This run uses the IHP SG13G2 PDK with a modified .lib file. The gates' delay, capacitance and power values were changed, so the results differ from those of the original IHP SG13G2. The other PDK files (.lef, .gds, wire RC) are unchanged.

<file path="config.mk">
export PLATFORM = ihp-sg13g2
export DESIGN_NAME = hazard_ctrl_flat
export DESIGN_NICKNAME = d
export VERILOG_FILES = /design/src/rtl/hazard_ctrl_if.sv /design/src/rtl/hazard_ctrl.sv /design/src/flat_wrapper.sv
export SDC_FILE = /design/constraint.sdc
export NUM_CORES = 1
export LEC_CHECK = 0
export BUFFER_PORTS_ARGS = -buffer_cell sg13g2_buf_2
export CAP_MARGIN = 15
export CORE_UTILIZATION = 30
export DETAILED_ROUTE_END_ITERATION = 16
export LIB_FILES = /design/modified/sg13g2_stdcell_typ_1p20V_25C.lib
export MAX_ROUTING_LAYER = Metal4
export PLACE_DENSITY = 0.57
export SLEW_MARGIN = 20
export SYNTH_ARGS = -nofsm -noshare
export SYNTH_HDL_FRONTEND = slang
export SYNTH_SLANG_ARGS = --single-unit
</file>
<file path="constraint.sdc">
create_clock -name clk -period 2.51 [get_ports clk]
set_clock_uncertainty 0.1 [all_clocks]
set_input_delay 0.1255 -clock clk [delete_from_list [all_inputs] [get_ports clk]]
set_output_delay 0.1255 -clock clk [all_outputs]
set_load 0.05 [all_outputs]
</file>
<file path="src/rtl/hazard_ctrl_if.sv">
// rtl/hazard_ctrl_if.sv - pipeline/hazard-unit signal bundle for hazard_ctrl
// master = pipeline datapath side, slave = hazard_ctrl.
interface hazard_ctrl_if #(
   parameter int AW    = 5,
   parameter int CNT_W = 16
);
   logic [AW-1:0]    rs_id, rt_id;
   logic             uses_rs_id, uses_rt_id;
   logic             branch_id, taken_id, jump_id;
   logic [AW-1:0]    rs_ex, rt_ex, rd_ex;
   logic             regwrite_ex, memread_ex;
   logic [AW-1:0]    rd_mem;
   logic             regwrite_mem, memread_mem;
   logic [AW-1:0]    rd_wb;
   logic             regwrite_wb;
   logic             md_start_id, md_use_id;

   logic             pc_write, ifid_write, idex_bubble, ifid_flush;
   logic [2:0]       stall_cause;
   logic [1:0]       fwd_a, fwd_b;
   logic             fwd_br_a, fwd_br_b;
   logic             md_busy;
   logic [CNT_W-1:0] stall_count;

   modport master (
      output rs_id, rt_id, uses_rs_id, uses_rt_id, branch_id, taken_id, jump_id,
             rs_ex, rt_ex, rd_ex, regwrite_ex, memread_ex, rd_mem, regwrite_mem,
             memread_mem, rd_wb, regwrite_wb, md_start_id, md_use_id,
      input  pc_write, ifid_write, idex_bubble, ifid_flush, stall_cause,
             fwd_a, fwd_b, fwd_br_a, fwd_br_b, md_busy, stall_count
   );

   modport slave (
      input  rs_id, rt_id, uses_rs_id, uses_rt_id, branch_id, taken_id, jump_id,
             rs_ex, rt_ex, rd_ex, regwrite_ex, memread_ex, rd_mem, regwrite_mem,
             memread_mem, rd_wb, regwrite_wb, md_start_id, md_use_id,
      output pc_write, ifid_write, idex_bubble, ifid_flush, stall_cause,
             fwd_a, fwd_b, fwd_br_a, fwd_br_b, md_busy, stall_count
   );
endinterface

</file>
<file path="src/rtl/hazard_ctrl.sv">
// rtl/hazard_ctrl.sv - 5-stage MIPS hazard unit: stalls, flush, forwarding selects
// Mul/div busy interlock is built only when HAZ_MULDIV_EN is defined.
module hazard_ctrl #(
   parameter int AW     = 5,
   parameter int MD_LAT = 4,
   parameter int CNT_W  = 16
) (
   input  logic          clk,
   input  logic          rst,
   hazard_ctrl_if.slave  bus
);
   localparam logic [AW-1:0] R0 = '0;

   function automatic logic hit(input logic [AW-1:0] r, input logic [AW-1:0] s, input logic u);
      return u && (r == s) && (r != R0);
   endfunction

   function automatic logic [1:0] fwd_sel(input logic [AW-1:0] src,
                                          input logic [AW-1:0] rd_m, input logic wr_m,
                                          input logic [AW-1:0] rd_w, input logic wr_w);
      if (wr_m && rd_m != R0 && rd_m == src)      return 2'b10;
      else if (wr_w && rd_w != R0 && rd_w == src) return 2'b01;
      else                                        return 2'b00;
   endfunction

   logic             ex_rs, ex_rt, mem_rs, mem_rt;
   logic             load_use, branch_dep, md_hazard, stall;
   logic             br_fwd_ok;
   logic [CNT_W-1:0] stall_cnt;

   assign ex_rs  = hit(bus.rd_ex,  bus.rs_id, bus.uses_rs_id);
   assign ex_rt  = hit(bus.rd_ex,  bus.rt_id, bus.uses_rt_id);
   assign mem_rs = hit(bus.rd_mem, bus.rs_id, bus.uses_rs_id);
   assign mem_rt = hit(bus.rd_mem, bus.rt_id, bus.uses_rt_id);

   assign load_use   = bus.memread_ex && (ex_rs || ex_rt);
   // A load in MEM still cannot feed the ID comparator, so it holds the branch a second cycle.
   assign branch_dep = bus.branch_id &&
                       ((bus.regwrite_ex && (ex_rs || ex_rt)) ||
                        (bus.memread_mem && (mem_rs || mem_rt)));
   assign stall      = !rst && (load_use || branch_dep || md_hazard);

`ifdef HAZ_MULDIV_EN
   localparam int MDW = $clog2(MD_LAT + 1);

   typedef enum logic {RUN = 1'b0, MD_BUSY = 1'b1} md_state_t;

   md_state_t      md_state, md_state_nxt;
   logic [MDW-1:0] md_cnt, md_cnt_nxt;

   always_ff @(posedge clk) begin
      if (rst) begin
         md_state <= RUN;
         md_cnt   <= '0;
      end else begin
         md_state <= md_state_nxt;
         md_cnt   <= md_cnt_nxt;
      end
   end

   // A stalled mult is not accepted; it retries once the interlock clears.
   always_comb begin
      md_cnt_nxt = md_cnt;
      if (bus.md_start_id && !stall)
         md_cnt_nxt = MDW'(MD_LAT);
      else if (md_state == MD_BUSY)
         md_cnt_nxt = md_cnt - MDW'(1);
      md_state_nxt = (md_cnt_nxt != '0) ? MD_BUSY : RUN;
   end

   assign md_hazard   = (md_state == MD_BUSY) && (bus.md_use_id || bus.md_start_id);
   assign bus.md_busy = (md_state == MD_BUSY);
`else
   logic unused_md;
   assign unused_md   = &{1'b0, bus.md_start_id, bus.md_use_id, MD_LAT[0]};
   assign md_hazard   = 1'b0;
   assign bus.md_busy = 1'b0;
`endif

   assign br_fwd_ok = bus.branch_id && bus.regwrite_mem && !bus.memread_mem && (bus.rd_mem != R0);

   always_comb begin
      bus.pc_write    = 1'b1;
      bus.ifid_write  = 1'b1;
      bus.idex_bubble = 1'b0;
      bus.ifid_flush  = 1'b0;
      bus.stall_cause = 3'b000;
      bus.fwd_a       = 2'b00;
      bus.fwd_b       = 2'b00;
      bus.fwd_br_a    = 1'b0;
      bus.fwd_br_b    = 1'b0;
      if (!rst) begin
         bus.stall_cause = {md_hazard, branch_dep, load_use};
         if (stall) begin
            bus.pc_write    = 1'b0;
            bus.ifid_write  = 1'b0;
            bus.idex_bubble = 1'b1;
         end else begin
            bus.ifid_flush  = (bus.branch_id && bus.taken_id) || bus.jump_id;
         end
         bus.fwd_a    = fwd_sel(bus.rs_ex, bus.rd_mem, bus.regwrite_mem, bus.rd_wb, bus.regwrite_wb);
         bus.fwd_b    = fwd_sel(bus.rt_ex, bus.rd_mem, bus.regwrite_mem, bus.rd_wb, bus.regwrite_wb);
         bus.fwd_br_a = br_fwd_ok && (bus.rd_mem == bus.rs_id);
         bus.fwd_br_b = br_fwd_ok && (bus.rd_mem == bus.rt_id);
      end
   end

   always_ff @(posedge clk) begin
      if (rst)
         stall_cnt <= '0;
      else if (stall && stall_cnt != '1)
         stall_cnt <= stall_cnt + CNT_W'(1);
   end

   assign bus.stall_count = stall_cnt;
endmodule
</file>
<file path="src/flat_wrapper.sv">
// flat-port wrapper written by rule: the top's interface ports become plain ports
module hazard_ctrl_flat 
#(
   parameter int AW     = 5,
   parameter int MD_LAT = 4,
   parameter int CNT_W  = 16
)
  (clk, rst, bus_rs_id, bus_rt_id, bus_uses_rs_id, bus_uses_rt_id, bus_branch_id, bus_taken_id, bus_jump_id, bus_rs_ex, bus_rt_ex, bus_rd_ex, bus_regwrite_ex, bus_memread_ex, bus_rd_mem, bus_regwrite_mem, bus_memread_mem, bus_rd_wb, bus_regwrite_wb, bus_md_start_id, bus_md_use_id, bus_pc_write, bus_ifid_write, bus_idex_bubble, bus_ifid_flush, bus_stall_cause, bus_fwd_a, bus_fwd_b, bus_fwd_br_a, bus_fwd_br_b, bus_md_busy, bus_stall_count);
  hazard_ctrl_if #(.AW(AW), .CNT_W(CNT_W)) bus_i ();
  input  logic clk;
  input  logic rst;
  input wire logic [$bits(bus_i.rs_id)-1:0] bus_rs_id;
  input wire logic [$bits(bus_i.rt_id)-1:0] bus_rt_id;
  input wire logic [$bits(bus_i.uses_rs_id)-1:0] bus_uses_rs_id;
  input wire logic [$bits(bus_i.uses_rt_id)-1:0] bus_uses_rt_id;
  input wire logic [$bits(bus_i.branch_id)-1:0] bus_branch_id;
  input wire logic [$bits(bus_i.taken_id)-1:0] bus_taken_id;
  input wire logic [$bits(bus_i.jump_id)-1:0] bus_jump_id;
  input wire logic [$bits(bus_i.rs_ex)-1:0] bus_rs_ex;
  input wire logic [$bits(bus_i.rt_ex)-1:0] bus_rt_ex;
  input wire logic [$bits(bus_i.rd_ex)-1:0] bus_rd_ex;
  input wire logic [$bits(bus_i.regwrite_ex)-1:0] bus_regwrite_ex;
  input wire logic [$bits(bus_i.memread_ex)-1:0] bus_memread_ex;
  input wire logic [$bits(bus_i.rd_mem)-1:0] bus_rd_mem;
  input wire logic [$bits(bus_i.regwrite_mem)-1:0] bus_regwrite_mem;
  input wire logic [$bits(bus_i.memread_mem)-1:0] bus_memread_mem;
  input wire logic [$bits(bus_i.rd_wb)-1:0] bus_rd_wb;
  input wire logic [$bits(bus_i.regwrite_wb)-1:0] bus_regwrite_wb;
  input wire logic [$bits(bus_i.md_start_id)-1:0] bus_md_start_id;
  input wire logic [$bits(bus_i.md_use_id)-1:0] bus_md_use_id;
  output wire logic [$bits(bus_i.pc_write)-1:0] bus_pc_write;
  output wire logic [$bits(bus_i.ifid_write)-1:0] bus_ifid_write;
  output wire logic [$bits(bus_i.idex_bubble)-1:0] bus_idex_bubble;
  output wire logic [$bits(bus_i.ifid_flush)-1:0] bus_ifid_flush;
  output wire logic [$bits(bus_i.stall_cause)-1:0] bus_stall_cause;
  output wire logic [$bits(bus_i.fwd_a)-1:0] bus_fwd_a;
  output wire logic [$bits(bus_i.fwd_b)-1:0] bus_fwd_b;
  output wire logic [$bits(bus_i.fwd_br_a)-1:0] bus_fwd_br_a;
  output wire logic [$bits(bus_i.fwd_br_b)-1:0] bus_fwd_br_b;
  output wire logic [$bits(bus_i.md_busy)-1:0] bus_md_busy;
  output wire logic [$bits(bus_i.stall_count)-1:0] bus_stall_count;
  assign bus_i.rs_id = bus_rs_id;
  assign bus_i.rt_id = bus_rt_id;
  assign bus_i.uses_rs_id = bus_uses_rs_id;
  assign bus_i.uses_rt_id = bus_uses_rt_id;
  assign bus_i.branch_id = bus_branch_id;
  assign bus_i.taken_id = bus_taken_id;
  assign bus_i.jump_id = bus_jump_id;
  assign bus_i.rs_ex = bus_rs_ex;
  assign bus_i.rt_ex = bus_rt_ex;
  assign bus_i.rd_ex = bus_rd_ex;
  assign bus_i.regwrite_ex = bus_regwrite_ex;
  assign bus_i.memread_ex = bus_memread_ex;
  assign bus_i.rd_mem = bus_rd_mem;
  assign bus_i.regwrite_mem = bus_regwrite_mem;
  assign bus_i.memread_mem = bus_memread_mem;
  assign bus_i.rd_wb = bus_rd_wb;
  assign bus_i.regwrite_wb = bus_regwrite_wb;
  assign bus_i.md_start_id = bus_md_start_id;
  assign bus_i.md_use_id = bus_md_use_id;
  assign bus_pc_write = bus_i.pc_write;
  assign bus_ifid_write = bus_i.ifid_write;
  assign bus_idex_bubble = bus_i.idex_bubble;
  assign bus_ifid_flush = bus_i.ifid_flush;
  assign bus_stall_cause = bus_i.stall_cause;
  assign bus_fwd_a = bus_i.fwd_a;
  assign bus_fwd_b = bus_i.fwd_b;
  assign bus_fwd_br_a = bus_i.fwd_br_a;
  assign bus_fwd_br_b = bus_i.fwd_br_b;
  assign bus_md_busy = bus_i.md_busy;
  assign bus_stall_count = bus_i.stall_count;
  hazard_ctrl #(.AW(AW), .MD_LAT(MD_LAT), .CNT_W(CNT_W)) u_core (.clk(clk), .rst(rst), .bus(bus_i));
endmodule
</file>
<file path="ihp-sg13g2_excerpts/config.mk">
# Excerpt of ihp-sg13g2/config.mk
# The design's config.mk overrides what is set with ?=.
export DONT_USE_CELLS += \
sg13g2_lgcp_1 \
sg13g2_sighold \
sg13g2_slgcp_1 \
sg13g2_dfrbp_2
export IO_PLACER_V ?= Metal2
export IO_PLACER_H ?= Metal3
export CORE_MARGIN ?= 17.5
export PLACE_DENSITY ?= 0.65
export MIN_ROUTING_LAYER    ?= Metal2
export MAX_ROUTING_LAYER    ?= Metal5
</file>
<file path="ihp-sg13g2_excerpts/tech.lef">
# Excerpt of ihp-sg13g2/lef/sg13g2_tech.lef
LAYER Metal2
  TYPE ROUTING ;
  DIRECTION VERTICAL ;
  PITCH 0.48 ;
  WIDTH 0.20 ;
END Metal2
LAYER Metal3
  TYPE ROUTING ;
  DIRECTION HORIZONTAL ;
  PITCH 0.42 ;
  WIDTH 0.20 ;
END Metal3
LAYER Metal4
  TYPE ROUTING ;
  DIRECTION VERTICAL ;
  PITCH 0.48 ;
  WIDTH 0.20 ;
END Metal4
LAYER Metal5
  TYPE ROUTING ;
  DIRECTION HORIZONTAL ;
  PITCH 0.42 ;
  WIDTH 0.20 ;
END Metal5
# Excerpt of ihp-sg13g2/lef/sg13g2_stdcell.lef
SITE CoreSite
  CLASS CORE ;
  SIZE 0.48 BY 3.78 ;
END CoreSite
</file>
<file path="ihp-sg13g2_excerpts/setRC.tcl">
# Excerpt of ihp-sg13g2/setRC.tcl
# kohm/um and pF/um, for estimates until the routed wires are extracted.
set_layer_rc -layer Metal2 -resistance 2.53519E-03 -capacitance 1.69121E-04
set_layer_rc -layer Metal3 -resistance 1.54329E-03 -capacitance 1.82832E-04
set_layer_rc -layer Metal4 -resistance 6.31424E-04 -capacitance 1.66454E-04
set_layer_rc -layer Metal5 -resistance 6.84051E-04 -capacitance 8.57431E-05
set_wire_rc -signal -resistance 2.07259E-03 -capacitance 1.73072E-04
set_wire_rc -clock -resistance 2.48603E-03 -capacitance 1.44812E-04
</file>
<file path="ihp-sg13g2_excerpts/modified/cells.lib">
/* Modified .lib (not the original IHP SG13G2 values) */
/* Excerpt of the modified library that the flow read. It holds, for a selection of cell families,
   the type with the most total area after synthesis of the first run. Some cells of the worst setup
   path after layout of the first run are included. Some of that path's arcs have their delay table,
   with only the index points near the path's slews and loads. Of an arc's conditions, only those
   that set its delay on the path are kept. The other tables are samples, cut to their first index
   points. Everything else is left out. */
/* /design/modified/sg13g2_stdcell_typ_1p20V_25C.lib (modified) */
library (sg13g2_stdcell_typ_1p20V_25C) {
  delay_model : table_lookup;
  capacitive_load_unit (1,pf);
  leakage_power_unit : "1pW";
  time_unit : "1ns";
  voltage_unit : "1V";
  input_threshold_pct_fall : 50;
  input_threshold_pct_rise : 50;
  nom_voltage : 1.2;
  output_threshold_pct_fall : 50;
  output_threshold_pct_rise : 50;
  slew_lower_threshold_pct_fall : 20;
  slew_lower_threshold_pct_rise : 20;
  slew_upper_threshold_pct_fall : 80;
  slew_upper_threshold_pct_rise : 80;
  power_lut_template (POWER_7x7ds1) {
    variable_1 : input_transition_time;
    variable_2 : total_output_net_capacitance;
  }
  lu_table_template (TIMING_DELAY_7x7ds1) {
    variable_1 : input_net_transition;
    variable_2 : total_output_net_capacitance;
  }
  power_lut_template (passive_POWER_7x1ds1) {
    variable_1 : input_transition_time;
  }
  cell (sg13g2_a21oi_1) {
    area : 9.072;
    cell_leakage_power : 251.849;
    pin (Y) {
      direction : "output";
      function : "!((A1*A2)+B1)";
      timing () {
        related_pin : "A2";
        timing_sense : negative_unate;
        timing_type : combinational;
        cell_fall (TIMING_DELAY_7x7ds1) {
          index_1 ("0.0186, 0.0966");
          index_2 ("0.001, 0.0234");
          values ( \
            "0.0625288, 0.197687", \
            "0.103711, 0.251084" \
          );
        }
      }
    }
    pin (A1) {
      direction : "input";
      capacitance : 0.00295364;
      rise_capacitance : 0.0029262;
      fall_capacitance : 0.00298108;
    }
    pin (A2) {
      direction : "input";
      capacitance : 0.0029885;
      rise_capacitance : 0.0030339;
      fall_capacitance : 0.0029431;
    }
    pin (B1) {
      direction : "input";
      capacitance : 0.00282072;
      rise_capacitance : 0.00288982;
      fall_capacitance : 0.00275163;
    }
  }
  cell (sg13g2_and3_1) {
    area : 12.7008;
    cell_leakage_power : 228.793;
    pin (X) {
      direction : "output";
      function : "(A*B*C)";
    }
    pin (A) {
      direction : "input";
      capacitance : 0.00225679;
      rise_capacitance : 0.00225045;
      fall_capacitance : 0.00226312;
    }
    pin (B) {
      direction : "input";
      capacitance : 0.00223782;
      rise_capacitance : 0.00227531;
      fall_capacitance : 0.00220034;
    }
    pin (C) {
      direction : "input";
      capacitance : 0.00224501;
      rise_capacitance : 0.00229318;
      fall_capacitance : 0.00219683;
    }
  }
  cell (sg13g2_and4_1) {
    area : 14.5152;
    pin (X) {
      direction : "output";
      function : "(A*B*C*D)";
      timing () {
        related_pin : "D";
        timing_sense : positive_unate;
        timing_type : combinational;
        cell_rise (TIMING_DELAY_7x7ds1) {
          index_1 ("0.0186, 0.0966");
          index_2 ("0.001, 0.0234");
          values ( \
            "0.156429, 0.249217", \
            "0.187733, 0.28095" \
          );
        }
      }
    }
    pin (A) {
      direction : "input";
      capacitance : 0.0021091;
      rise_capacitance : 0.0020972;
      fall_capacitance : 0.00212099;
    }
    pin (B) {
      direction : "input";
      capacitance : 0.00222125;
      rise_capacitance : 0.00225193;
      fall_capacitance : 0.00219057;
    }
    pin (C) {
      direction : "input";
      capacitance : 0.00221716;
      rise_capacitance : 0.00225612;
      fall_capacitance : 0.00217819;
    }
    pin (D) {
      direction : "input";
      capacitance : 0.00222424;
      rise_capacitance : 0.00227161;
      fall_capacitance : 0.00217687;
    }
  }
  cell (sg13g2_buf_1) {
    area : 7.2576;
    cell_leakage_power : 241.594;
    pin (X) {
      direction : "output";
      function : "A";
    }
    pin (A) {
      direction : "input";
      capacitance : 0.00248973;
      rise_capacitance : 0.002522;
      fall_capacitance : 0.00245746;
    }
  }
  cell (sg13g2_buf_2) {
    area : 9.072;
    pin (X) {
      direction : "output";
      function : "A";
      timing () {
        related_pin : "A";
        timing_sense : positive_unate;
        timing_type : combinational;
        cell_rise (TIMING_DELAY_7x7ds1) {
          index_1 ("0.0966, 0.174");
          index_2 ("0.001, 0.0468");
          values ( \
            "0.0991189, 0.174606", \
            "0.124797, 0.201855" \
          );
        }
      }
    }
    pin (A) {
      direction : "input";
      capacitance : 0.00288119;
      rise_capacitance : 0.0029293;
      fall_capacitance : 0.00283307;
    }
  }
  cell (sg13g2_dfrbpq_1) {
    area : 48.9888;
    cell_leakage_power : 816.826;
    pin (Q) {
      direction : "output";
      function : "IQ";
    }
    pin (CLK) {
      direction : "input";
      capacitance : 0.00315744;
      rise_capacitance : 0.00338506;
      fall_capacitance : 0.00289187;
      internal_power () {
        rise_power (passive_POWER_7x1ds1) {
          index_1 ("0.0186, 0.0966");
          values ( \
            "0.0114887, 0.0110869" \
          );
        }
      }
    }
    pin (D) {
      direction : "input";
      capacitance : 0.00161837;
      rise_capacitance : 0.00160686;
      fall_capacitance : 0.00162988;
    }
    pin (RESET_B) {
      direction : "input";
      capacitance : 0.00579879;
      rise_capacitance : 0.00581011;
      fall_capacitance : 0.00578935;
    }
    ff (IQ,IQN) {
      clear : "RESET_B'";
      clocked_on : "CLK";
      next_state : "D";
    }
  }
  cell (sg13g2_dfrbpq_2) {
    area : 50.8032;
    pin (Q) {
      direction : "output";
      function : "IQ";
      timing () {
        related_pin : "CLK";
        timing_sense : non_unate;
        timing_type : rising_edge;
        cell_rise (TIMING_DELAY_7x7ds1) {
          index_1 ("0.0186, 0.0966");
          index_2 ("0.001, 0.0468");
          values ( \
            "0.259592, 0.37083", \
            "0.317793, 0.429017" \
          );
        }
      }
    }
    pin (CLK) {
      direction : "input";
      capacitance : 0.00316813;
      rise_capacitance : 0.00339614;
      fall_capacitance : 0.00290211;
    }
    pin (D) {
      direction : "input";
      capacitance : 0.00162254;
      rise_capacitance : 0.0016112;
      fall_capacitance : 0.00163389;
    }
    pin (RESET_B) {
      direction : "input";
      capacitance : 0.00584902;
      rise_capacitance : 0.00586083;
      fall_capacitance : 0.00583918;
    }
    ff (IQ,IQN) {
      clear : "RESET_B'";
      clocked_on : "CLK";
      next_state : "D";
    }
  }
  cell (sg13g2_inv_1) {
    area : 5.4432;
    cell_leakage_power : 131.047;
    pin (Y) {
      direction : "output";
      function : "!(A)";
      timing () {
        related_pin : "A";
        timing_sense : negative_unate;
        timing_type : combinational;
        cell_rise (TIMING_DELAY_7x7ds1) {
          index_1 ("0.0186, 0.0966, 0.174");
          index_2 ("0.001, 0.0234, 0.039");
          values ( \
            "0.0269398, 0.111215, 0.167859", \
            "0.0521818, 0.166866, 0.225768", \
            "0.0647917, 0.210949, 0.27672" \
          );
        }
      }
    }
    pin (A) {
      direction : "input";
      capacitance : 0.00237998;
      rise_capacitance : 0.00242294;
      fall_capacitance : 0.00233704;
    }
  }
  cell (sg13g2_mux2_1) {
    area : 18.144;
    cell_leakage_power : 679.896;
    pin (X) {
      direction : "output";
      function : "(!S*A0)+(S*A1)";
      timing () {
        related_pin : "A0";
        timing_sense : positive_unate;
        timing_type : combinational;
        cell_rise (TIMING_DELAY_7x7ds1) {
          index_1 ("0.0186, 0.0966, 0.174");
          index_2 ("0.001, 0.0234, 0.039");
          values ( \
            "0.130641, 0.247419, 0.320821", \
            "0.189366, 0.306694, 0.380256", \
            "0.229328, 0.348133, 0.421932" \
          );
        }
      }
    }
    pin (A0) {
      direction : "input";
      capacitance : 0.0025303;
      rise_capacitance : 0.00256894;
      fall_capacitance : 0.00249165;
    }
    pin (A1) {
      direction : "input";
      capacitance : 0.002625;
      rise_capacitance : 0.00266348;
      fall_capacitance : 0.00258651;
    }
    pin (S) {
      direction : "input";
      capacitance : 0.00459578;
      rise_capacitance : 0.0046379;
      fall_capacitance : 0.00455367;
    }
  }
  cell (sg13g2_nand3_1) {
    area : 9.072;
    cell_leakage_power : 216.218;
    pin (Y) {
      direction : "output";
      function : "!(A*B*C)";
    }
    pin (A) {
      direction : "input";
      capacitance : 0.00279338;
      rise_capacitance : 0.00282827;
      fall_capacitance : 0.00275849;
    }
    pin (B) {
      direction : "input";
      capacitance : 0.00291921;
      rise_capacitance : 0.00302146;
      fall_capacitance : 0.00281695;
    }
    pin (C) {
      direction : "input";
      capacitance : 0.00288979;
      rise_capacitance : 0.00300724;
      fall_capacitance : 0.00277235;
    }
  }
  cell (sg13g2_nand4_1) {
    area : 10.8864;
    pin (Y) {
      direction : "output";
      function : "!(A*B*C*D)";
      timing () {
        related_pin : "A";
        timing_sense : negative_unate;
        timing_type : combinational;
        cell_fall (TIMING_DELAY_7x7ds1) {
          index_1 ("0.0186, 0.0966, 0.174");
          index_2 ("0.001, 0.0234");
          values ( \
            "0.0948561, 0.392109", \
            "0.138251, 0.447372", \
            "0.168827, 0.502557" \
          );
        }
      }
    }
    pin (A) {
      direction : "input";
      capacitance : 0.0027849;
      rise_capacitance : 0.0028154;
      fall_capacitance : 0.00275439;
    }
    pin (B) {
      direction : "input";
      capacitance : 0.00292003;
      rise_capacitance : 0.00301377;
      fall_capacitance : 0.00282628;
    }
    pin (C) {
      direction : "input";
      capacitance : 0.0029382;
      rise_capacitance : 0.00304427;
      fall_capacitance : 0.00283213;
    }
    pin (D) {
      direction : "input";
      capacitance : 0.00290936;
      rise_capacitance : 0.00302763;
      fall_capacitance : 0.0027911;
    }
  }
  cell (sg13g2_nor3_2) {
    area : 16.3296;
    pin (Y) {
      direction : "output";
      function : "!(A+B+C)";
      timing () {
        related_pin : "A";
        timing_sense : negative_unate;
        timing_type : combinational;
        cell_rise (TIMING_DELAY_7x7ds1) {
          index_1 ("0.0186, 0.0966, 0.174");
          index_2 ("0.001, 0.0468");
          values ( \
            "0.105429, 0.414515", \
            "0.143285, 0.455825", \
            "0.16576, 0.488648" \
          );
        }
      }
    }
    pin (A) {
      direction : "input";
      capacitance : 0.00501093;
      rise_capacitance : 0.0049537;
      fall_capacitance : 0.00506816;
    }
    pin (B) {
      direction : "input";
      capacitance : 0.00500407;
      rise_capacitance : 0.00500263;
      fall_capacitance : 0.00500549;
    }
    pin (C) {
      direction : "input";
      capacitance : 0.00484751;
      rise_capacitance : 0.00499654;
      fall_capacitance : 0.00469847;
    }
  }
  cell (sg13g2_nor4_1) {
    area : 10.8864;
    cell_leakage_power : 265.366;
    pin (Y) {
      direction : "output";
      function : "!(A+B+C+D)";
    }
    pin (A) {
      direction : "input";
      capacitance : 0.00259847;
      rise_capacitance : 0.00256859;
      fall_capacitance : 0.00262835;
    }
    pin (B) {
      direction : "input";
      capacitance : 0.00261261;
      rise_capacitance : 0.00260467;
      fall_capacitance : 0.00262054;
    }
    pin (C) {
      direction : "input";
      capacitance : 0.00258593;
      rise_capacitance : 0.00259797;
      fall_capacitance : 0.00257388;
    }
    pin (D) {
      direction : "input";
      capacitance : 0.00246435;
      rise_capacitance : 0.00254428;
      fall_capacitance : 0.00238444;
    }
  }
  cell (sg13g2_o21ai_1) {
    area : 9.072;
    cell_leakage_power : 277.342;
    pin (Y) {
      direction : "output";
      function : "!((A1+A2)*B1)";
      timing () {
        related_pin : "B1";
        timing_sense : negative_unate;
        timing_type : combinational;
        when : "(!A1 * A2)";
        cell_rise (TIMING_DELAY_7x7ds1) {
          index_1 ("0.174, 0.3294");
          index_2 ("0.001, 0.0234, 0.039");
          values ( \
            "0.0956438, 0.280678, 0.369114", \
            "0.122793, 0.369611, 0.477256" \
          );
        }
      }
      internal_power () {
        related_pin : "B1";
        rise_power (POWER_7x7ds1) {
          index_1 ("0.0186, 0.0966");
          index_2 ("0.001, 0.0234");
          values ( \
            "0.00265826, 0.00346437", \
            "0.00241752, 0.00309389" \
          );
        }
      }
    }
    pin (A1) {
      direction : "input";
      capacitance : 0.00323669;
      rise_capacitance : 0.00332561;
      fall_capacitance : 0.00314776;
    }
    pin (A2) {
      direction : "input";
      capacitance : 0.00320698;
      rise_capacitance : 0.00338644;
      fall_capacitance : 0.00302751;
    }
    pin (B1) {
      direction : "input";
      capacitance : 0.00308124;
      rise_capacitance : 0.00316764;
      fall_capacitance : 0.00299485;
    }
  }
  cell (sg13g2_or3_1) {
    area : 12.7008;
    cell_leakage_power : 256.038;
    pin (X) {
      direction : "output";
      function : "(A+B+C)";
      timing () {
        related_pin : "C";
        timing_sense : positive_unate;
        timing_type : combinational;
        cell_rise (TIMING_DELAY_7x7ds1) {
          index_1 ("0.0966, 0.174");
          index_2 ("0.001, 0.0234");
          values ( \
            "0.142677, 0.245889", \
            "0.177747, 0.282783" \
          );
        }
      }
    }
    pin (A) {
      direction : "input";
      capacitance : 0.00230886;
      rise_capacitance : 0.00231828;
      fall_capacitance : 0.00229946;
    }
    pin (B) {
      direction : "input";
      capacitance : 0.00224959;
      rise_capacitance : 0.0022823;
      fall_capacitance : 0.00221688;
    }
    pin (C) {
      direction : "input";
      capacitance : 0.00213874;
      rise_capacitance : 0.00222446;
      fall_capacitance : 0.00205303;
    }
  }
  cell (sg13g2_tiehi) {
    area : 7.2576;
    cell_leakage_power : 92.3251;
    pin (L_HI) {
      direction : "output";
      function : "1";
    }
  }
  cell (sg13g2_xor2_1) {
    area : 14.5152;
    cell_leakage_power : 310.493;
    pin (X) {
      direction : "output";
      function : "(A^B)";
      timing () {
        related_pin : "A";
        timing_sense : non_unate;
        timing_type : combinational;
        cell_rise (TIMING_DELAY_7x7ds1) {
          index_1 ("0.0186, 0.0966");
          index_2 ("0.001, 0.0234");
          values ( \
            "0.0710587, 0.230707", \
            "0.105681, 0.270758" \
          );
        }
      }
      internal_power () {
        related_pin : "B";
        rise_power (POWER_7x7ds1) {
          index_1 ("0.0186, 0.0966");
          index_2 ("0.001, 0.0234");
          values ( \
            "0.0120229, 0.0113145", \
            "0.0108438, 0.0107499" \
          );
        }
      }
    }
    pin (A) {
      direction : "input";
      capacitance : 0.00465367;
      rise_capacitance : 0.00470906;
      fall_capacitance : 0.00459827;
    }
    pin (B) {
      direction : "input";
      capacitance : 0.00415984;
      rise_capacitance : 0.00422558;
      fall_capacitance : 0.0040941;
    }
  }
}
</file>
Results with the modified .lib:
# == The excerpt's cells in the synthesized netlist of the first run ==
# synth_cell_usage
lib_cell,n,area_um2
dfrbpq_1,16,783.8
xor2_1,32,464.5
o21ai_1,15,136.1
nor4_1,11,119.8
or3_1,9,114.3
a21oi_1,11,99.8
nand3_1,9,81.6
inv_1,13,70.8
mux2_1,3,54.4
nand4_1,5,54.4
and3_1,3,38.1
buf_1,5,36.3
nor3_2,1,16.3
and4_1,1,14.5
buf_2,1,9.1
tiehi,1,7.3
types not in the excerpt (13),57,551.5
total,193,2652.6

# == Slew, load and delay along the final worst setup path of the first run ==
# Extracted parasitics: loads include the wires, and delays are computed at the effective capacitance, not at the whole load.
# layout_path_start
path_kind,register to register
launch_clock_arrival_ns,0.1974
# layout_path_arcs
lib_cell,pins,edge_in_out,wire_delay_in_ns,in_slew_ns,output_load_pF,cell_delay_ns
dfrbpq_2,CLK -> Q,rise -> rise,0.0000,0.0378,0.0085,0.2921
and4_1,D -> X,rise -> rise,0.0001,0.0499,0.0088,0.2015
nand4_1,A -> Y,rise -> fall,0.0001,0.0662,0.0028,0.1463
buf_1,A -> X,fall -> fall,0.0000,0.1272,0.0095,0.1219
nor3_2,A -> Y,fall -> rise,0.0001,0.0433,0.0085,0.1681
nand4_1,D -> Y,rise -> fall,0.0001,0.1799,0.0066,0.2898
o21ai_1,B1 -> Y,fall -> rise,0.0001,0.2241,0.0047,0.1381
buf_2,A -> X,rise -> rise,0.0000,0.1520,0.0280,0.1624
buf_1,A -> X,rise -> rise,0.0005,0.0736,0.0336,0.1776
or3_1,C -> X,rise -> rise,0.0005,0.1512,0.0044,0.1831
a21oi_1,A2 -> Y,rise -> fall,0.0000,0.0503,0.0028,0.0904
# layout_capture
arrival_ns,2.1703
t_required_ns,2.4116
slack_ns,0.2414

Results with the modified .lib:
==> results of run 1 <==
-- placed cells by master (no fill, tap or decap), types with 2 or more instances in the layout --
master | netlist | layout
nand3_1 | 9 | 9
dfrbpq_1 | 16 | 10
xnor2_1 | 9 | 9
buf_4 | 0 | 5
nand2b_1 | 4 | 4
tiehi | 1 | 16
tielo | 1 | 2
or4_1 | 3 | 3
nand2_1 | 9 | 9
mux2_1 | 3 | 3
and2_1 | 2 | 2
buf_1 | 5 | 16
dfrbpq_2 | 0 | 6
nor2b_1 | 4 | 4
nor2_1 | 13 | 13
and3_1 | 3 | 3
nor3_1 | 8 | 8
a21oi_1 | 11 | 11
xor2_1 | 32 | 32
nand4_1 | 5 | 5
o21ai_1 | 15 | 15
inv_1 | 13 | 16
or3_1 | 9 | 9
nor4_1 | 11 | 11
buf_2 | 1 | 76
-- worst paths after layout --
kind / slack, ns / from / to / depth (start not counted)
worst max register to register: 0.24 / u_core.bus.stall_count[3] / u_core.bus.stall_count[1] / 10
worst min-delay path: 0.21 / rst / u_core.bus.stall_count[13] / 3
worst max-delay path: 0.24 / u_core.bus.stall_count[3] / u_core.bus.stall_count[1] / 10
worst min register to register: 0.41 / u_core.bus.stall_count[15] / u_core.bus.stall_count[15] / 2
-- Yosys cell counts, types with 8 or more instances --
| library cell | instances |
|---|---|
| o21ai_1 | 15 |
| nor2_1 | 13 |
| or3_1 | 9 |
| nor4_1 | 11 |
| dfrbpq_1 | 16 |
| xnor2_1 | 9 |
| nand2_1 | 9 |
| nor3_1 | 8 |
| xor2_1 | 32 |
| a21oi_1 | 11 |
| nand3_1 | 9 |
| inv_1 | 13 |
-- layout make-up --
| class | instances | area, um^2 | area share (%) |
|---|---|---|---|
| Clock buffer | 5 | 72.6 | 2.00 |
| Timing Repair Buffer | 92 | 806 | 22.2 |
| Tie cell | 18 | 131 | 3.60 |
| Inverter | 13 | 70.8 | 1.95 |
| Clock inverter | 3 | 16.3 | 0.450 |
| Multi-Input combinational cell | 156 | 1740 | 47.9 |
| Sequential cell | 16 | 795 | 21.9 |
-- power groups by stage --
stage | Sequential, mW | Combinational (mW) | Clock (mW)
finish | 0.359 | 0.118 | 0.140
global route | 0.359 | 0.128 | 0.155
CTS | 0.359 | 0.117 | 0.144
detailed placement | 0.364 | 0.117 | 0
global placement | 0.364 | 0.116 | 0
floorplan | 0.365 | 0.0706 | 0
-- metal layers --
| metal | global-route usage (%) | vias to the layer above | share of wire (%) |
|---|---|---|---|
| Metal4 | 0 | 0 | 1.1 |
| Metal2 | 12.7 | 655 | 51 |
| Metal1 | - | 886 | - |
| Metal3 | 9.50 | 16 | 48 |
| Metal5 | - | - | 0 |
-- kinds of logic (layout without fill, tap and decap cells) --
group / after synthesis / count (layout) / share of synthesized area, %
xor gates and xnor gates: 41 / 41 / 22.4
DFF: 16 / 16 / 29.5
muxes: 3 / 3 / 2.05
other: 2 / 18 / 0.547
buffers and inverters: 19 / 113 / 4.38
AOI/OAI and AO/OA: 28 / 28 / 9.85
and+or+nand+nor: 84 / 84 / 31.2
-- worst reg2reg max path: stages, from the launching register on --
cell	delay (ns)
dfrbpq_2	0.29
and4_1	0.20
nand4_1	0.15
buf_1	0.12
nor3_2	0.17
nand4_1	0.29
o21ai_1	0.14
buf_2	0.16
buf_1	0.18
or3_1	0.18
a21oi_1	0.09
-- metrics by stage --
step | hold slack (ns) | TNS (ns) | power, mW | cells
finish | 0.208 | 0 | 0.617 | 303
detailed placement | 0.405 | 0 | 0.481 | 294
global placement | 0.414 | 0 | 0.480 | 294
global route | 0.227 | 0 | 0.641 | 303
floorplan | 0.241 | -0.942 | 0.436 | 209
CTS | 0.216 | 0 | 0.621 | 302
-- repair_timing --
| item | 4_1_cts | 5_1_grt |
|---|---|---|
| setup buffers | 0 | 1 |
| endpoints found under the hold margin | 0 | 0 |
| endpoints found under the setup margin | 0 | 10 |
==> results.sh, run 1 <==
export IMPL_tritoncts="done"
export IMPL_path_max_fanout=8
export IMPL_min_period_ns=2.27
export IMPL_power_density_mw_per_mm2=170
export IMPL_drc=0
export IMPL_worst_slew_pin_slew_ns=0.364
export IMPL_grt_pass1_wl_um=9990
export IMPL_place_hpwl_um=5620
export IMPL_ios=79
export IMPL_portBuffers=74
export IMPL_rows=24
export IMPL_synth_avg_cell_area_um2=13.7
export IMPL_drive_gt1_share_pct=29.0
export IMPL_cap_violations=0
export IMPL_design_core_area_mm2=0.00849
export IMPL_num_vias=1557
export IMPL_outcome="complete, no violations"
export IMPL_crit_chain="and4_1 > nand4_1 > buf_1 > nor3_2 > nand4_1 > o21ai_1 > buf_2 > buf_1 > or3_1 > a21oi_1"
export IMPL_cts_resized=0
export IMPL_dpl_cell_area_mm2=0.00353
export IMPL_startpoint_type="register"
export IMPL_critical_path_class="register to register"
export IMPL_drv_fanout=0
export IMPL_ant_nets=0
export IMPL_final_fill_count=557
export IMPL_synth_area_leaders="dfrbpq_1 (30%), xor2_1 (18%), o21ai_1 (5.1%)"
export IMPL_insertedDiodeCount=0
export IMPL_netlist_area_mm2=0.00265
export IMPL_routed_wl_um=6660
export IMPL_insertion_delay_ns=0.20
export IMPL_h_tree_depth=2
export IMPL_cts_buffers=5
export IMPL_p_comb_share_pct=19.1
export IMPL_ir_drop_v=0.00161
export IMPL_setup_violations=0
export IMPL_synth_seq_cells=16
export IMPL_vias_per_cell=5.14
export IMPL_clockPowerShare_pct=22.7
export IMPL_place_congestion=0.738
export IMPL_overflow=0
export IMPL_worst_setup_path_end_kind="register"
export IMPL_hold_path_class="primary input to register"
export IMPL_synth_top_area_cell="dfrbpq_1"
export IMPL_grt_util_all_layers_pct=7.60
export IMPL_wl_metal2_um=3390
export IMPL_p_switching_uw=124
export IMPL_hold_viol=0
export IMPL_grt_max_degree=9
export IMPL_clk_pin_slew_worst_paths_ns=0.05
export IMPL_synthesis_instances=193
export IMPL_finalCritPeriodShare_pct=90.4
export IMPL_p_leak_nw=521
export IMPL_synth_top_area_share_pct=29.5
export IMPL_cts_sinks=16
export IMPL_die_w_um=129
export IMPL_critPathMaxStageDelay_ns=0.29
export IMPL_post_place_ws_ns=0.0479
export IMPL_chipHeight_um=129
export IMPL_wl_per_cell_um=22.0
export IMPL_internal_power_uw=493
export IMPL_required_ns=2.41
export IMPL_nWellTaps=0
export IMPL_post_route_util_pct=42.7
export IMPL_first_global_vias=1643
export IMPL_fmax_ghz=0.441
export IMPL_worst_path_max_delay_cell="dfrbpq_2"
export IMPL_clockBufferDepth=2
export IMPL_seq_area_frac_synth_pct=29.5
export IMPL_timing_final_ws_setup_ns=0.241
export IMPL_largest_register_ffs=16
export IMPL_synth_cell_types=29
export IMPL_dr_first_iter_drc_count=67
export IMPL_dr_pass1_iters=4
export IMPL_yosys_warnings=1
export IMPL_cts_root_buf="buf_4"
export IMPL_fin_nets=351
export IMPL_rsz0062_at_grt="false"
export IMPL_postCtsHoldBufs=0
export IMPL_cp_top_family="simple AND/OR/NAND/NOR gates"
export IMPL_die_area_mm2=0.0166
export IMPL_arrival_ns=2.17
export IMPL_antenna_found_initial=0
export IMPL_route_metal3_wl_um=3200
export IMPL_ys_flop_type="dfrbpq_1"
export IMPL_slew_viol_final=0
export IMPL_dr_wl_metal4_um=70
export IMPL_relSlewSlack_pct=85.5
export IMPL_seqPwrFrac_pct=58.2
export IMPL_start_util_pct=31.2
export IMPL_p_sw_share_pct=20.0
export IMPL_fin_area_mm2=0.00363
export IMPL_crit_buf_inv=3
export IMPL_area_growth_syn_to_layout_pct=36.8
(Power assumes the default switching activity.)
==> run 2, diff against run 1 <==
==> constraint.sdc (replaced) <==
create_clock -name clk -period 2.51 [get_ports clk]
set_clock_uncertainty 0.1 [all_clocks]
set_input_delay 0.251 -clock clk [delete_from_list [all_inputs] [get_ports clk]]
set_output_delay 0.251 -clock clk [all_outputs]
set_load 0.05 [all_outputs]
Results with the modified .lib:
==> results.sh, run 2 (synthesized netlist as in run 1, its figures left out) <==
export IMPL_outcome="complete, no violations"
export IMPL_ios=79
export IMPL_crit_buf_inv=4
export IMPL_dr_pass1_iters=4
export IMPL_required_ns=2.43
export IMPL_rows=24
export IMPL_vias_per_cell=5.06
export IMPL_layout_commonest_cell="buf_2"
export IMPL_hold_path_class="primary input to register"
export IMPL_power_density_mw_per_mm2=168
export IMPL_nWellTaps=0
export IMPL_place_congestion=0.730
export IMPL_path_max_fanout=6
export IMPL_die_area_mm2=0.0166
export IMPL_fmax_ghz=0.431
export IMPL_portBuffers=74
export IMPL_hold_viol=0
export IMPL_startpoint_type="primary input"
export IMPL_dp_cells=289
export IMPL_ir_drop_v=0.00110
export IMPL_cp_top_family="simple AND/OR/NAND/NOR gates"
export IMPL_mostFrequentLayoutCells="buf_2 (75), xor2_1 (32), buf_1 (18), tiehi (16)"
export IMPL_num_vias=1549
export IMPL_antenna_found_initial=0
export IMPL_drc=0
export IMPL_finalCritPeriodShare_pct=92.5
export IMPL_dr_first_iter_drc_count=47
export IMPL_cap_violations=0
export IMPL_final_fill_count=560
export IMPL_ant_nets=0
export IMPL_cts_sinks=16
export IMPL_final_cells=306
export IMPL_routed_wl_um=6660
export IMPL_crit_chain="buf_2 > xor2_1 > nor4_1 > nand3_1 > a221oi_1 > buf_2 > o21ai_1 > buf_4 > buf_1 > nor3_1 > mux2_1"
export IMPL_clockBufferDepth=2
export IMPL_area_growth_syn_to_layout_pct=38.2
export IMPL_crit_path_frequent_cell="buf_2"
export IMPL_p_leak_nw=517
export IMPL_grt_util_all_layers_pct=7.63
export IMPL_critPathMaxStageDelay_ns=0.33
export IMPL_tritoncts="done"
export IMPL_fin_nets=354
export IMPL_timing_final_ws_setup_ns=0.189
export IMPL_place_hpwl_um=5650
export IMPL_cts_root_buf="buf_4"
export IMPL_grt_pass1_wl_um=10000
export IMPL_chipHeight_um=129
export IMPL_design_core_area_mm2=0.00849
export IMPL_post_place_ws_ns=-0.0119
export IMPL_die_w_um=129
export IMPL_finalSetupTns_ns=0
export IMPL_critical_path_class="primary input to register"
export IMPL_min_period_ns=2.32
export IMPL_start_util_pct=31.2
export IMPL_worst_slew_pin_slew_ns=0.376
export IMPL_h_tree_depth=2
export IMPL_drv_fanout=0
export IMPL_insertedDiodeCount=0
export IMPL_relSlewSlack_pct=85.0
export IMPL_drive_gt1_share_pct=29.4
export IMPL_largest_register_ffs=16
export IMPL_first_global_vias=1634
export IMPL_wl_per_cell_um=21.8
export IMPL_arrival_ns=2.24
export IMPL_postCtsHoldBufs=0
export IMPL_cts_buffers=5
export IMPL_worst_setup_path_end_kind="register"
export IMPL_post_route_util_pct=43.2
export IMPL_overflow=0
export IMPL_grt_max_degree=9
export IMPL_slew_viol_final=0
export IMPL_finalPower_uw=616
export IMPL_clk_pin_slew_worst_paths_ns=0.05
export IMPL_insertion_delay_ns=0.20
export IMPL_worst_path_max_delay_cell="mux2_1"
export IMPL_setup_violations=0
run 2: cell types whose count changed in the layout (fill, tap and decap cells not counted), sizes merged:
cell / change
buf: +3
run 2: per-stage QoR:
step | hold WS [ns] | instance area [um^2]
floorplan | 0.366 | 2780
global placement | 0.413 | 3510
detailed placement | 0.412 | 3510
CTS | 0.327 | 3600
global route | 0.381 | 3670
finish | 0.327 | 3670
run 2: worst paths after layout:
kind / startpoint / to / slack [ns] / cells after the start
hold reg to reg: u_core.bus.stall_count[15] / u_core.bus.stall_count[15] / 0.42 / 2
setup reg to reg: u_core.bus.stall_count[0] / u_core.bus.stall_count[4] / 0.21 / 11
setup / recovery: bus_rd_ex[2] / u_core.bus.stall_count[8] / 0.19 / 11
hold / removal: rst / u_core.bus.stall_count[12] / 0.33 / 4
run 2: worst register-to-register path: cells and delay by family (launching register included):
family | cells | stage delay, ns
AO/OA/AOI/OAI | 2 | 0.23
buffers and inverters | 4 | 0.51
flip-flops | 1 | 0.33
AND/OR/NAND/NOR | 5 | 0.93
run 2: area by class of cell:
| cell class | instances | area [um^2] | share of cell area [%] |
|---|---|---|---|
| sequential | 16 | 795 | 21.7 |
| clock buffer | 5 | 72.6 | 1.98 |
| tie | 18 | 131 | 3.56 |
| multi-input combinational | 156 | 1740 | 47.4 |
| inverter | 13 | 72.6 | 1.98 |
| clock inverter | 3 | 16.3 | 0.446 |
| timing repair buffer | 95 | 840 | 22.9 |
run 2: what timing repair did:
| item | CTS | global route |
|---|---|---|
| setup buffers | 0 | 9 |
| endpoints found under the setup margin | 0 | 12 |
| gates resized for setup | 0 | 0 |
| hold endpoints to repair | 0 | 0 |
run 2: report_power, final:
group          switching [mW]  total (mW)  internal, mW
registers            0.000497       0.360         0.359
logic                  0.0539       0.118        0.0638
clock network          0.0676       0.139        0.0708
run 2: layer usage:
layer   wire length [um]  GRT usage (%)  part of all wire (%)  up-vias
Metal2              3200           12.0                    48      648
Metal3              3400           10.1                    51        9
Metal4                65              0                  0.98        0
Metal1                 -              -                     -      892
Metal5                 0              -                     0        -
==> run 3, diff against run 2 <==
--- a/config.mk
+++ b/config.mk
@@ -7,12 +7,12 @@
 export LEC_CHECK = 0
 export BUFFER_PORTS_ARGS = -buffer_cell sg13g2_buf_2
 export CAP_MARGIN = 15
+export CORE_ASPECT_RATIO = 0.8
 export CORE_UTILIZATION = 30
 export DETAILED_ROUTE_END_ITERATION = 16
 export LIB_FILES = /design/modified/sg13g2_stdcell_typ_1p20V_25C.lib
 export MAX_ROUTING_LAYER = Metal4
 export PLACE_DENSITY = 0.57
-export SLEW_MARGIN = 20
 export SYNTH_ARGS = -nofsm -noshare
 export SYNTH_HDL_FRONTEND = slang
 export SYNTH_SLANG_ARGS = --single-unit
Results with the modified .lib:
==> results.sh, run 3 (synthesized netlist as in run 1, its figures left out) <==
export IMPL_outcome="complete, no violations"
export IMPL_layout_commonest_cell="buf_2"
export IMPL_area_growth_syn_to_layout_pct=36.5
export IMPL_ir_drop_v=0.00222
export IMPL_worst_slew_pin_slew_ns=0.303
export IMPL_cts_buffers=5
export IMPL_hold_viol=0
export IMPL_rows=21
export IMPL_design_core_area_mm2=0.00831
export IMPL_portBuffers=74
export IMPL_chipHeight_um=119
export IMPL_finalSetupTns_ns=0
export IMPL_rr_worst_depth=10
export IMPL_finalCritPeriodShare_pct=94.0
export IMPL_drive_gt1_share_pct=29.2
export IMPL_dr_first_iter_drc_count=33
export IMPL_tritoncts="done"
export IMPL_startpoint_type="register"
export IMPL_fmax_ghz=0.424
export IMPL_grt_pass1_wl_um=10600
export IMPL_insertion_delay_ns=0.20
export IMPL_clockPowerShare_pct=22.4
export IMPL_h_tree_depth=2
export IMPL_power_density_mw_per_mm2=171
export IMPL_drv_fanout=0
export IMPL_drc=0
export IMPL_ios=79
export IMPL_arrival_ns=2.26
export IMPL_p_comb_share_pct=19.4
export IMPL_cts_sinks=16
export IMPL_wl_metal2_um=4170
export IMPL_p_sw_share_pct=20.0
export IMPL_insertedDiodeCount=0
export IMPL_cts_root_buf="buf_4"
export IMPL_worst_setup_path_end_kind="register"
export IMPL_internal_power_uw=494
export IMPL_min_period_ns=2.36
export IMPL_vias_per_cell=5.26
export IMPL_antenna_found_initial=0
export IMPL_grt_max_degree=9
export IMPL_die_area_mm2=0.0167
export IMPL_rsz0062_at_grt="false"
export IMPL_hold_ws_ns=0.132
export IMPL_die_w_um=140
export IMPL_place_hpwl_um=5960
export IMPL_dr_pass1_iters=4
export IMPL_p_switching_uw=124
export IMPL_top_layer="Metal4"
export IMPL_hold_depth=2
export IMPL_cap_violations=0
export IMPL_largest_register_ffs=16
export IMPL_path_max_fanout=8
export IMPL_hold_path_class="primary input to register"
export IMPL_wl_per_cell_um=23.2
export IMPL_start_util_pct=31.9
export IMPL_grt_util_all_layers_pct=7.95
export IMPL_clockBufferDepth=2
export IMPL_required_ns=2.41
export IMPL_slew_viol_final=0
export IMPL_routed_wl_um=6990
export IMPL_fin_nets=349
export IMPL_overflow=0
export IMPL_ant_nets=0
export IMPL_p_leak_nw=502
export IMPL_num_vias=1582
export IMPL_mostFrequentLayoutCells="buf_2 (74), xor2_1 (32), tiehi (16)"
export IMPL_critical_path_class="register to register"
export IMPL_route_metal3_wl_um=2810
export IMPL_setup_violations=0
export IMPL_first_global_vias=1698
export IMPL_nWellTaps=0
export IMPL_place_congestion=0.566
export IMPL_clk_pin_slew_worst_paths_ns=0.04
export IMPL_dr_wl_metal4_um=7
export IMPL_relSlewSlack_pct=87.9
export IMPL_seqPwrFrac_pct=58.2
-- run 3: what timing repair did --
action                                  CTS  global route
endpoints found under the setup margin    0             6
endpoints found under the hold margin     0             0
hold buffers                              0             0
setup buffers                             0             1
resized for setup                         0             0
-- run 3: final timing paths --
kind                                              endpoint                       start  slack, ns
worst max-delay path             u_core.bus.stall_count[4]   u_core.bus.stall_count[1]       0.15
worst min register to register  u_core.bus.stall_count[15]  u_core.bus.stall_count[15]       0.40
worst min-delay path             u_core.bus.stall_count[6]                         rst       0.13
worst max register to register   u_core.bus.stall_count[4]   u_core.bus.stall_count[1]       0.15
-- run 3: metal layers --
metal   up-vias  GRT usage (%)
Metal5        -              -
Metal4        0              0
Metal3        6           8.66
Metal2      701           15.0
Metal1      875              -
-- run 3: through the flow --
| step | util [%] | power (mW) | setup WS (ns) | instance area [um^2] | std cells |
|---|---|---|---|---|---|
| final | 43.6 | 0.618 | 0.151 | 3620 | 301 |
| after global routing | 43.6 | 0.646 | 0.00601 | 3620 | 301 |
| after CTS | 43.5 | 0.623 | 0.105 | 3610 | 300 |
| after detailed placement | 42.4 | 0.484 | 0.0543 | 3520 | 292 |
| after global placement | 42.4 | 0.482 | 0.0508 | 3520 | 292 |
| after floorplan | - | 0.436 | -0.141 | 2780 | 209 |
-- run 3: layout make-up --
| type | count | area [um^2] |
|---|---|---|
| Sequential cell | 16 | 795 |
| Clock buffer | 5 | 72.6 |
| Inverter | 13 | 72.6 |
| Tie cell | 18 | 131 |
| Multi-Input combinational cell | 156 | 1740 |
| Fill cell | 550 | 4690 |
| Clock inverter | 3 | 16.3 |
| Timing Repair Buffer | 90 | 795 |
-- run 3: worst max-delay path: stages, from the launching register on --
cell      delay (ns)
dfrbpq_2        0.34
and4_1          0.23
nand4_1         0.18
buf_1           0.14
nor3_2          0.17
nand4_1         0.25
o21ai_1         0.13
buf_4           0.17
buf_1           0.16
nand3b_1        0.18
a21oi_1         0.11
-- run 3: power by group through the flow --
stage          Combinational [mW]  Sequential [mW]  Clock, mW
2_1_floorplan              0.0707            0.365          0
3_3_place_gp                0.118            0.364          0
3_5_place_dp                0.119            0.364          0
4_1_cts                     0.120            0.360      0.143
5_1_grt                     0.130            0.359      0.157
6_report                    0.120            0.360      0.138
